--- src/rtl/framebuf_ctrl_pkg.sv ---
// Shared constants, swap-state encoding and config clamp helpers for the
// frame buffer controller and the panel wiring.
package framebuf_pkg;

  localparam int N_ROWS_MAX    = 64;
  localparam int N_COLS_MAX    = 256;
  localparam int BITDEPTH_MAX  = 8;
  localparam int LSB_BLANK_MAX = 200;
  localparam int CTRL_WIDTH    = 32;
  localparam int AW            = $clog2(N_ROWS_MAX * N_COLS_MAX);
  localparam int DW            = 3 * BITDEPTH_MAX;
  localparam int N_CFG         = 4;

  typedef enum logic {
    IDLE    = 1'b0,
    PENDING = 1'b1
  } swap_state_e;

  typedef logic [CTRL_WIDTH-1:0] ctrl_word_t;

  function automatic ctrl_word_t clamp(input ctrl_word_t v, input ctrl_word_t lo,
                                       input ctrl_word_t hi);
    if (v < lo) return lo;
    if (v > hi) return hi;
    return v;
  endfunction

  // Config word order: 0 rows, 1 cols, 2 bitdepth, 3 lsb_blank.
  function automatic ctrl_word_t cfg_lo(input int idx);
    return (idx == 3) ? '0 : CTRL_WIDTH'(1);
  endfunction

  function automatic ctrl_word_t cfg_hi(input int idx);
    case (idx)
      0:       return CTRL_WIDTH'(N_ROWS_MAX);
      1:       return CTRL_WIDTH'(N_COLS_MAX);
      2:       return CTRL_WIDTH'(BITDEPTH_MAX);
      default: return CTRL_WIDTH'(LSB_BLANK_MAX);
    endcase
  endfunction

endpackage

--- src/rtl/framebuf_ctrl_if.sv ---
// Bus bundle between the frame buffer controller and its writers, the panel
// and the buffer BRAM. The controller takes the slave side.
interface framebuf_ctrl_if;
  import framebuf_pkg::*;

  ctrl_word_t    cfg_n_rows, cfg_n_cols, cfg_bitdepth, cfg_lsb_blank;
  logic          cfg_commit;
  logic          pnl_frame_end;
  logic          pnl_en;
  logic          pnl_buffer;
  ctrl_word_t    pnl_n_rows, pnl_n_cols, pnl_bitdepth, pnl_lsb_blank;
  logic          wr0_req, wr1_req;
  logic [AW-1:0] wr0_addr, wr1_addr;
  logic [DW-1:0] wr0_data, wr1_data;
  logic          wr0_gnt, wr1_gnt;
  logic          wr_swap_req;
  logic          wr_swap_ack;
  logic          swap_pending;
  logic          mem_wr_en;
  logic          mem_wr_buffer;
  logic [AW-1:0] mem_wr_addr;
  logic [DW-1:0] mem_wr_data;
  logic [15:0]   frame_cnt;

  modport master (
    output cfg_n_rows, cfg_n_cols, cfg_bitdepth, cfg_lsb_blank, cfg_commit,
    output pnl_frame_end,
    output wr0_req, wr1_req, wr0_addr, wr1_addr, wr0_data, wr1_data, wr_swap_req,
    input  pnl_en, pnl_buffer, pnl_n_rows, pnl_n_cols, pnl_bitdepth, pnl_lsb_blank,
    input  wr0_gnt, wr1_gnt, wr_swap_ack, swap_pending,
    input  mem_wr_en, mem_wr_buffer, mem_wr_addr, mem_wr_data, frame_cnt
  );

  modport slave (
    input  cfg_n_rows, cfg_n_cols, cfg_bitdepth, cfg_lsb_blank, cfg_commit,
    input  pnl_frame_end,
    input  wr0_req, wr1_req, wr0_addr, wr1_addr, wr0_data, wr1_data, wr_swap_req,
    output pnl_en, pnl_buffer, pnl_n_rows, pnl_n_cols, pnl_bitdepth, pnl_lsb_blank,
    output wr0_gnt, wr1_gnt, wr_swap_ack, swap_pending,
    output mem_wr_en, mem_wr_buffer, mem_wr_addr, mem_wr_data, frame_cnt
  );
endinterface

--- src/rtl/framebuf_ctrl_arb.sv ---
// Two-way round-robin arbiter with a combinational grant; r_last remembers
// the most recent winner so the other port wins the next tie.
module rr_arbiter2 (
  input  logic       clk,
  input  logic       rst_n,
  input  logic [1:0] i_req,
  input  logic       i_block,
  output logic [1:0] o_gnt
);
  logic r_last;

  assign o_gnt[0] = ~i_block & i_req[0] & (~i_req[1] | r_last);
  assign o_gnt[1] = ~i_block & i_req[1] & (~i_req[0] | ~r_last);

  always_ff @(posedge clk or negedge rst_n) begin
    if (!rst_n) begin
      r_last <= 1'b1;
    end else if (o_gnt[0]) begin
      r_last <= 1'b0;
    end else if (o_gnt[1]) begin
      r_last <= 1'b1;
    end
  end
endmodule

--- src/rtl/framebuf_ctrl.sv ---
// Double-buffer swap scheduler, back-buffer write arbiter and tear-free
// panel configuration shadow.
module framebuf_ctrl
  import framebuf_pkg::*;
(
  input  logic           clk,
  input  logic           ctrl_rst_n,
  framebuf_ctrl_if.slave bus
);
  swap_state_e   r_state, w_state_next;
  logic          w_swap_fire;
  logic          r_buffer;
  logic          r_ack;
  logic [1:0]    w_gnt;
  logic          r_mem_en;
  logic [AW-1:0] r_mem_addr;
  logic [DW-1:0] r_mem_data;
  logic          r_dirty;
  logic          r_arm;
  logic          r_en;
  logic [15:0]   r_frame_cnt;
  ctrl_word_t    w_cfg_req [N_CFG];
  ctrl_word_t    w_cfg_clamp [N_CFG];
  ctrl_word_t    r_shadow [N_CFG];
  ctrl_word_t    r_pnl [N_CFG];

  always_comb begin
    w_state_next = r_state;
    w_swap_fire  = 1'b0;
    case (r_state)
      IDLE: begin
        if (bus.wr_swap_req) w_state_next = PENDING;
      end
      PENDING: begin
        if (bus.pnl_frame_end) begin
          w_state_next = IDLE;
          w_swap_fire  = 1'b1;
        end
      end
      default: w_state_next = IDLE;
    endcase
  end

  always_ff @(posedge clk or negedge ctrl_rst_n) begin
    if (!ctrl_rst_n) begin
      r_state  <= IDLE;
      r_buffer <= 1'b0;
      r_ack    <= 1'b0;
    end else begin
      r_state  <= w_state_next;
      r_buffer <= r_buffer ^ w_swap_fire;
      r_ack    <= w_swap_fire;
    end
  end

  // Grants are frozen while a swap waits, and also while reset is held.
  rr_arbiter2 u_arb (
    .clk     (clk),
    .rst_n   (ctrl_rst_n),
    .i_req   ({bus.wr1_req, bus.wr0_req}),
    .i_block ((r_state == PENDING) | ~ctrl_rst_n),
    .o_gnt   (w_gnt)
  );

  always_ff @(posedge clk or negedge ctrl_rst_n) begin
    if (!ctrl_rst_n) begin
      r_mem_en   <= 1'b0;
      r_mem_addr <= '0;
      r_mem_data <= '0;
    end else begin
      r_mem_en <= |w_gnt;
      if (w_gnt[1]) begin
        r_mem_addr <= bus.wr1_addr;
        r_mem_data <= bus.wr1_data;
      end else if (w_gnt[0]) begin
        r_mem_addr <= bus.wr0_addr;
        r_mem_data <= bus.wr0_data;
      end
    end
  end

  assign w_cfg_req[0] = bus.cfg_n_rows;
  assign w_cfg_req[1] = bus.cfg_n_cols;
  assign w_cfg_req[2] = bus.cfg_bitdepth;
  assign w_cfg_req[3] = bus.cfg_lsb_blank;

  // Before the panel runs, a commit goes straight to the active config.
  generate
    for (genvar gi = 0; gi < N_CFG; gi++) begin : g_cfg
      assign w_cfg_clamp[gi] = clamp(w_cfg_req[gi], cfg_lo(gi), cfg_hi(gi));

      always_ff @(posedge clk or negedge ctrl_rst_n) begin
        if (!ctrl_rst_n) begin
          r_shadow[gi] <= '0;
          r_pnl[gi]    <= '0;
        end else begin
          if (bus.cfg_commit) r_shadow[gi] <= w_cfg_clamp[gi];
          if (bus.cfg_commit && !r_en) begin
            r_pnl[gi] <= w_cfg_clamp[gi];
          end else if (bus.pnl_frame_end && r_dirty) begin
            r_pnl[gi] <= r_shadow[gi];
          end
        end
      end
    end
  endgenerate

  always_ff @(posedge clk or negedge ctrl_rst_n) begin
    if (!ctrl_rst_n) begin
      r_dirty     <= 1'b0;
      r_arm       <= 1'b0;
      r_en        <= 1'b0;
      r_frame_cnt <= '0;
    end else begin
      if (bus.cfg_commit) begin
        r_dirty <= r_en;
      end else if (bus.pnl_frame_end) begin
        r_dirty <= 1'b0;
      end
      r_arm <= r_arm | (bus.cfg_commit & ~r_en);
      r_en  <= r_en | r_arm;
      if (bus.pnl_frame_end && r_en) r_frame_cnt <= r_frame_cnt + 16'd1;
    end
  end

  assign bus.pnl_en        = r_en;
  assign bus.pnl_buffer    = r_buffer;
  assign bus.pnl_n_rows    = r_pnl[0];
  assign bus.pnl_n_cols    = r_pnl[1];
  assign bus.pnl_bitdepth  = r_pnl[2];
  assign bus.pnl_lsb_blank = r_pnl[3];
  assign bus.wr0_gnt       = w_gnt[0];
  assign bus.wr1_gnt       = w_gnt[1];
  assign bus.wr_swap_ack   = r_ack;
  assign bus.swap_pending  = (r_state == PENDING);
  assign bus.mem_wr_en     = r_mem_en;
  assign bus.mem_wr_buffer = ~r_buffer;
  assign bus.mem_wr_addr   = r_mem_addr;
  assign bus.mem_wr_data   = r_mem_data;
  assign bus.frame_cnt     = r_frame_cnt;
endmodule

--- src/flat_wrapper.sv ---
// flat-port wrapper written by rule: the top's interface ports become plain ports
module framebuf_ctrl_flat import framebuf_pkg::*;
  (clk, ctrl_rst_n, bus_cfg_n_rows, bus_cfg_n_cols, bus_cfg_bitdepth, bus_cfg_lsb_blank, bus_cfg_commit, bus_pnl_frame_end, bus_wr0_req, bus_wr1_req, bus_wr0_addr, bus_wr1_addr, bus_wr0_data, bus_wr1_data, bus_wr_swap_req, bus_pnl_en, bus_pnl_buffer, bus_pnl_n_rows, bus_pnl_n_cols, bus_pnl_bitdepth, bus_pnl_lsb_blank, bus_wr0_gnt, bus_wr1_gnt, bus_wr_swap_ack, bus_swap_pending, bus_mem_wr_en, bus_mem_wr_buffer, bus_mem_wr_addr, bus_mem_wr_data, bus_frame_cnt);
  framebuf_ctrl_if bus_i ();
  input  logic clk;
  input  logic ctrl_rst_n;
  input wire logic [$bits(bus_i.cfg_n_rows)-1:0] bus_cfg_n_rows;
  input wire logic [$bits(bus_i.cfg_n_cols)-1:0] bus_cfg_n_cols;
  input wire logic [$bits(bus_i.cfg_bitdepth)-1:0] bus_cfg_bitdepth;
  input wire logic [$bits(bus_i.cfg_lsb_blank)-1:0] bus_cfg_lsb_blank;
  input wire logic [$bits(bus_i.cfg_commit)-1:0] bus_cfg_commit;
  input wire logic [$bits(bus_i.pnl_frame_end)-1:0] bus_pnl_frame_end;
  input wire logic [$bits(bus_i.wr0_req)-1:0] bus_wr0_req;
  input wire logic [$bits(bus_i.wr1_req)-1:0] bus_wr1_req;
  input wire logic [$bits(bus_i.wr0_addr)-1:0] bus_wr0_addr;
  input wire logic [$bits(bus_i.wr1_addr)-1:0] bus_wr1_addr;
  input wire logic [$bits(bus_i.wr0_data)-1:0] bus_wr0_data;
  input wire logic [$bits(bus_i.wr1_data)-1:0] bus_wr1_data;
  input wire logic [$bits(bus_i.wr_swap_req)-1:0] bus_wr_swap_req;
  output wire logic [$bits(bus_i.pnl_en)-1:0] bus_pnl_en;
  output wire logic [$bits(bus_i.pnl_buffer)-1:0] bus_pnl_buffer;
  output wire logic [$bits(bus_i.pnl_n_rows)-1:0] bus_pnl_n_rows;
  output wire logic [$bits(bus_i.pnl_n_cols)-1:0] bus_pnl_n_cols;
  output wire logic [$bits(bus_i.pnl_bitdepth)-1:0] bus_pnl_bitdepth;
  output wire logic [$bits(bus_i.pnl_lsb_blank)-1:0] bus_pnl_lsb_blank;
  output wire logic [$bits(bus_i.wr0_gnt)-1:0] bus_wr0_gnt;
  output wire logic [$bits(bus_i.wr1_gnt)-1:0] bus_wr1_gnt;
  output wire logic [$bits(bus_i.wr_swap_ack)-1:0] bus_wr_swap_ack;
  output wire logic [$bits(bus_i.swap_pending)-1:0] bus_swap_pending;
  output wire logic [$bits(bus_i.mem_wr_en)-1:0] bus_mem_wr_en;
  output wire logic [$bits(bus_i.mem_wr_buffer)-1:0] bus_mem_wr_buffer;
  output wire logic [$bits(bus_i.mem_wr_addr)-1:0] bus_mem_wr_addr;
  output wire logic [$bits(bus_i.mem_wr_data)-1:0] bus_mem_wr_data;
  output wire logic [$bits(bus_i.frame_cnt)-1:0] bus_frame_cnt;
  assign bus_i.cfg_n_rows = bus_cfg_n_rows;
  assign bus_i.cfg_n_cols = bus_cfg_n_cols;
  assign bus_i.cfg_bitdepth = bus_cfg_bitdepth;
  assign bus_i.cfg_lsb_blank = bus_cfg_lsb_blank;
  assign bus_i.cfg_commit = bus_cfg_commit;
  assign bus_i.pnl_frame_end = bus_pnl_frame_end;
  assign bus_i.wr0_req = bus_wr0_req;
  assign bus_i.wr1_req = bus_wr1_req;
  assign bus_i.wr0_addr = bus_wr0_addr;
  assign bus_i.wr1_addr = bus_wr1_addr;
  assign bus_i.wr0_data = bus_wr0_data;
  assign bus_i.wr1_data = bus_wr1_data;
  assign bus_i.wr_swap_req = bus_wr_swap_req;
  assign bus_pnl_en = bus_i.pnl_en;
  assign bus_pnl_buffer = bus_i.pnl_buffer;
  assign bus_pnl_n_rows = bus_i.pnl_n_rows;
  assign bus_pnl_n_cols = bus_i.pnl_n_cols;
  assign bus_pnl_bitdepth = bus_i.pnl_bitdepth;
  assign bus_pnl_lsb_blank = bus_i.pnl_lsb_blank;
  assign bus_wr0_gnt = bus_i.wr0_gnt;
  assign bus_wr1_gnt = bus_i.wr1_gnt;
  assign bus_wr_swap_ack = bus_i.wr_swap_ack;
  assign bus_swap_pending = bus_i.swap_pending;
  assign bus_mem_wr_en = bus_i.mem_wr_en;
  assign bus_mem_wr_buffer = bus_i.mem_wr_buffer;
  assign bus_mem_wr_addr = bus_i.mem_wr_addr;
  assign bus_mem_wr_data = bus_i.mem_wr_data;
  assign bus_frame_cnt = bus_i.frame_cnt;
  framebuf_ctrl u_core (.clk(clk), .ctrl_rst_n(ctrl_rst_n), .bus(bus_i));
endmodule
--- config.mk ---
export PLATFORM = asap7
export DESIGN_NAME = framebuf_ctrl_flat
export DESIGN_NICKNAME = d
export VERILOG_FILES = /design/src/rtl/framebuf_ctrl_pkg.sv /design/src/rtl/framebuf_ctrl_if.sv /design/src/rtl/framebuf_ctrl_arb.sv /design/src/rtl/framebuf_ctrl.sv /design/src/flat_wrapper.sv
export SDC_FILE = /design/constraint.sdc
export NUM_CORES = 1
export LEC_CHECK = 0
export BUFFER_PORTS_ARGS = -buffer_cell BUFx3_ASAP7_75t_R
export CAP_MARGIN = 40
export CORE_ASPECT_RATIO = 1.1
export CORE_MARGIN = 1.5
export CORE_UTILIZATION = 41
export CORNER = BC
export DETAILED_ROUTE_END_ITERATION = 8
export PLACE_DENSITY = 0.76
export REMOVE_ABC_BUFFERS = 1
export SYNTH_ARGS = -nofsm -noshare
export SYNTH_HDL_FRONTEND = slang
export SYNTH_SLANG_ARGS = --single-unit
--- constraint.sdc ---
# times in ps, capacitances in fF
create_clock -name clk -period 212 [get_ports clk]
set_input_delay 21.2 -clock clk [delete_from_list [all_inputs] [get_ports clk]]
set_output_delay 21.2 -clock clk [all_outputs]
set_load 5 [all_outputs]
==> results of run 1 <==
## kinds of logic after synthesis
kind of cell    synth area share
flops                      0.451
simple gates               0.162
buf+inv                    0.156
other cells             0.000881
xor+xnor                  0.0229
compound gates             0.207
## layout make-up
class                           count  area share
Clock buffer                       24      0.0305
Clock inverter                      8     0.00461
Inverter                          124      0.0351
Multi-Input combinational cell    360       0.251
Sequential cell                   118       0.288
Tap cell                          118      0.0222
Tie cell                          218      0.0615
Timing Repair Buffer              572       0.306
## critical path, delay by kind of cell (launching register included)
family	cells	cell delay (ps)
xor gates and xnor gates	1	10
DFF	1	43
and+or+nand+nor	4	141
## repair_timing
| item | 4_1_cts | 5_1_grt |
|---|---|---|
| endpoints found under the hold margin | 105 | 0 |
| hold buffers | 238 | 0 |
| gates cloned | 2 | 1 |
| endpoints found under the setup margin | 3 | 6 |
| gates resized for setup | 8 | 5 |
| setup buffers | 6 | 4 |
| pin swaps | 5 | 4 |
## report_power, final
group,internal (µW),leakage (µW),switching (µW)
combinational,899,0.0621,885
clock,641,0.00501,379
sequential,987,0.0138,150
## state kept, by name, indices dropped and copies added, names as in the netlist, 4 cells and up
register	count
u_core.bus.mem_wr_data	24
u_core.bus.mem_wr_addr	14
u_core.bus.pnl_bitdepth	4
u_core.r_shadow	28
u_core.bus.pnl_n_rows	7
u_core.bus.pnl_lsb_blank	8
u_core.bus.pnl_n_cols	9
u_core.bus.frame_cnt	16
## per-stage QoR
stage / utilization / setup WS [ps] / cell area (µm²) / cells / TNS, ps
global placement: 0.553 / 1.63 / 130 / 1259 / 0
global route: 0.658 / -4.51 / 155 / 1542 / -4.51
CTS: 0.654 / 0.381 / 154 / 1537 / 0
finish: 0.658 / 2.52 / 155 / 1542 / 0
detailed placement: 0.553 / -0.0776 / 130 / 1259 / -0.0776
floorplan: - / -131 / 98.6 / 820 / -5272
## path summary, 6_finish.rpt
path | startpoint | endpoint | slack (ps) | cells past startpoint
worst max-delay path | u_core.bus.frame_cnt[1] | u_core.bus.frame_cnt[15] | 3 | 5
worst max register to register | u_core.bus.frame_cnt[1] | u_core.bus.frame_cnt[15] | 3 | 5
worst min register to register | u_core.r_arm | u_core.bus.pnl_en | 37 | 1
worst min-delay path | bus_cfg_bitdepth[0] | u_core.r_shadow[32] | 3 | 5
min in group asynchronous | ctrl_rst_n | u_core.bus.swap_pending | 9 | 5
max in group asynchronous | ctrl_rst_n | u_core.u_arb.r_last | 83 | 8
## layer usage
layer / track usage / up-vias
M1: - / 3546
M2: 0.223 / 4956
M3: 0.221 / 974
M4: 0.0527 / 228
M5: 0.0440 / 0
M6: 0 / 0
M7: 0 / -
## layout by cell type, fill, tap and decap left out, types with 2 or more instances in the layout
cell / Yosys / layout
AND2x2: 14 / 14
AND3x1: 14 / 14
AO21x1: 39 / 39
AO221x1: 39 / 39
AO22x1: 5 / 5
AO32x1: 3 / 3
AOI21x1: 8 / 8
AOI22x1: 7 / 7
BUFx10: 0 / 17
BUFx12: 0 / 4
BUFx16f: 0 / 2
BUFx2: 137 / 240
BUFx3: 1 / 326
BUFx6f: 0 / 2
BUFx8: 0 / 3
DFFASRHQNx1: 118 / 118
INVx1: 123 / 123
INVx3: 0 / 2
INVx4: 0 / 3
INVx5: 0 / 3
NAND2x1: 13 / 12
NOR2x1: 47 / 47
NOR3x1: 3 / 3
OA211x2: 8 / 8
OA21x2: 57 / 57
OAI21x1: 7 / 7
OAI22x1: 4 / 4
OR2x2: 3 / 3
OR3x1: 14 / 14
OR4x1: 34 / 34
OR5x1: 19 / 19
TIEHIx1: 1 / 118
TIELOx1: 1 / 100
XNOR2x1: 2 / 2
XNOR2x2: 12 / 12
==> impl_metrics.ini, run 1 <==
[worst_hold_path]
min_path_type = input pin to register

[timing]
tightestPinTransition_ps = 113
finalClockSkew_ps = 3.32
slew_headroom = 0.647
hold_slack_ps = 2.74
max_freq_ghz = 4.77
rsz0062_at_grt = yes
period_minus_slack_ps = 209
setup_viol = 0
slew_viol_final = 0
finalCritPeriodShare = 0.988
finalHoldViolations = 0

[floorplan]
design.core.area_um2 = 236
rows = 59
die_area_um2 = 344
start_util = 0.421
die_w_um = 17.8
die_h_um = 19.3
ios = 401

[cts]
cts_inserted_buffers = 17
htreeDepth = 4
path_clk_slew_ps = 12
root_buffer = BUFx4
clkSinkCount = 118
clk_latency_ps = 61
cts.path.max_buffers = 2
tritoncts = done

[pwr]
ir_drop_mv = 11.1
powerDensity_nw_per_um2 = 25400
totalPowerFinal_uw = 3940
p_leak_uw = 0.0809

[drt]
dr_wl_m3_um = 1560
dr.pass1.iters = 4
wl_per_cell_um = 2.13
vias = 9704
wl_m2_um = 1010
wl_um = 3290
drt_iter0_drc = 277
topRoutingLayerUsed = M5
vias_per_cell = 6.29
drc = 0
wl_m4_um = 479
ant_nets = 0

[setup_path]
critPathSlowestCell = OR5x2
worstPathRequired_ps = 257
cp-end-kind = register
cpPeakStageDelay_ps = 47
crit_chain = OR2x2 -> OR5x1 -> OR5x2 -> OR5x1 -> XNOR2x1
crit_top_cell = OR5x1
worst_ep_arrival_time_ps = 255
crit_path_start_kind = register
crit_type = register to register
cp_max_fo = 5

[yosys]
async_flop_share = 1.00
yosysTopAreaCell = DFFASRHQNx1
syn_inst = 742
ys_seq_elements = 118
synth_top_area_frac = 0.451
synth.cell_area_um2 = 99.2
syn_avg_cell_area_um2 = 0.134
synth_warnings = 1
synthTopCellsByArea = DFFASRHQNx1, BUFx2, OA21x2
synth_cell_types = 35
synth.most_common_cell = BUFx2
synthTopCellsByCount = BUFx2, INVx1, DFFASRHQNx1
seq_area_frac_synth = 0.451
ys.flop_type = DFFASRHQNx1

[global_route]
groute.usage.overall = 0.110
grt_overflow = 0
grt_max_degree = 106
first_global_vias = 9182
grt_pass1_wl_um = 4900

[cells_and_area]
area_delta_synth_final_pct = 56.3
final_layout_size_suffix_gt1_frac = 0.495
ff_latch_area_um2 = 44.7
antennaDiodeCount = 0
multiInputGateArea_um2 = 39.0
fillCellCount = 1145
nNetsFinal = 1622

[job]
maxCapViolCount = 0

[placed_design]
gp_congestion = 0.547
port_buffers = 300
dp_hpwl_um = 2220

[run_status]
status = finished clean
(Power assumes the default switching activity.)
==> run 2, diff against run 1 <==
Settings changed: CELL_PAD_IN_SITES_DETAIL_PLACEMENT set to 1, CELL_PAD_IN_SITES_GLOBAL_PLACEMENT set to 1, CORE_UTILIZATION 41 to 30, PLACE_DENSITY 0.76 to unset, PLACE_DENSITY_LB_ADDON set to 0.1.
==> impl_metrics.ini, run 2 (synthesis results as in run 1) <==
[pwr]
ir_drop_mv = 6.86
p_leak_uw = 0.0806
totalPowerFinal_uw = 3960
powerDensity_nw_per_um2 = 25500

[timing]
slew_headroom = 0.608
tightestPinTransition_ps = 126
period_minus_slack_ps = 212
finalClockSkew_ps = 3.84
finalCritPeriodShare = 1.00
finalHoldViolations = 0
rsz0062_at_grt = yes
max_freq_ghz = 4.72
setup_tns_ps = 0
fin_ws_ps = 0.0799
slew_viol_final = 0
hold_slack_ps = 2.55
setup_viol = 0

[placed_design]
pre_cts_slack_ps = -0.945
gp_congestion = 0.569
placed_cell_area_um2 = 132
dp_hpwl_um = 2450
port_buffers = 300

[cts]
cts.path.max_buffers = 2
clk_latency_ps = 62
clkSinkCount = 118
htreeDepth = 4
cts_inserted_buffers = 17
root_buffer = BUFx4
path_clk_slew_ps = 12
tritoncts = done

[global_route]
first_global_vias = 9459
groute.usage.overall = 0.0898
grt_max_degree = 82
grt_pass1_wl_um = 5120
grt_overflow = 0

[job]
maxCapViolCount = 0

[cells_and_area]
antennaDiodeCount = 0
fillCellCount = 2401
largest_reg_flops = 28
final_layout_size_suffix_gt1_frac = 0.494
nNetsFinal = 1620
area_delta_synth_final_pct = 56.4
ff_latch_area_um2 = 44.7
multiInputGateArea_um2 = 39.0
final_common_cell = BUFx3
most-common-layout-cells = BUFx3, BUFx2, INVx1
largest-register = u_core.r_shadow
final_cell_area_um2 = 155

[setup_path]
worstPathRequired_ps = 258
cp-end-kind = register
crit_type = register to register
crit_path_start_kind = register
worst_ep_arrival_time_ps = 258
r2r_slack_ps = 0.08
cp_max_fo = 34

[floorplan]
rows = 70
start_util = 0.304
ios = 401
die_h_um = 22.1
design.core.area_um2 = 327
die_w_um = 20.3
die_area_um2 = 449

[drt]
drt_iter0_drc = 159
vias_per_cell = 6.01
vias = 9382
ant_nets = 0
wl_um = 3400
wl_per_cell_um = 2.18
dr.pass1.iters = 4
drc = 0

[worst_hold_path]
min_path_type = input pin to register

[run_status]
status = finished clean
run 2: layer usage:
metal | wire length [µm] | vias up | GRT usage
M1 | - | 3539 | -
M2 | 1250 | 4941 | 0.190
M3 | 1520 | 684 | 0.174
M4 | 409 | 218 | 0.0454
M5 | 215 | 0 | 0.0328
M6 | 0 | 0 | 0
M7 | 0 | - | 0
run 2: path summary, 6_finish.rpt:
kind	from	end	cells past startpoint
setup / recovery	u_core.u_arb.r_last	u_core.bus.mem_wr_data[23]	7
hold / removal	bus_cfg_n_rows[0]	u_core.r_shadow[96]	5
setup reg to reg	u_core.u_arb.r_last	u_core.bus.mem_wr_data[23]	7
hold reg to reg	u_core.r_shadow[2]	u_core.r_shadow[2]	1
max in group asynchronous	ctrl_rst_n	u_core.bus.pnl_n_cols[7]	6
min in group asynchronous	ctrl_rst_n	u_core.u_arb.r_last	5
run 2: area by class of cell:
cell class	instances	area share
repair buffers	570	0.303
flip-flops and latches	118	0.288
multi-input cells	360	0.251
tie cells	218	0.0614
inverters	124	0.0350
clock buffers	25	0.0319
well taps	140	0.0263
clock inverters	5	0.00254
run 2: timing repair:
item,CTS,global route
setup endpoints to repair,4,12
setup buffers,4,2
cloned,1,0
pin swaps,5,3
hold buffers,233,1
gates resized for setup,3,3
hold endpoints to repair,213,1
run 2: where the power goes:
group | leakage [µW] | total [µW] | switching (µW) | internal, µW
clock network | 0.00497 | 1030 | 363 | 663
registers | 0.0138 | 1130 | 142 | 988
logic | 0.0619 | 1800 | 880 | 922
run 2: through the flow:
step | std cells | utilization
floorplan | 820 | -
global placement | 1289 | 0.404
detailed placement | 1289 | 0.404
CTS | 1557 | 0.474
global route | 1560 | 0.475
finish | 1560 | 0.475
run 2: critical path, cell delays in order (launching register included):
cell,delay (ps)
DFFASRHQNx1,44
NAND2x1,13
AND4x2,29
BUFx3,19
BUFx12f,16
AO221x1,32
OA21x2,16
BUFx2,12
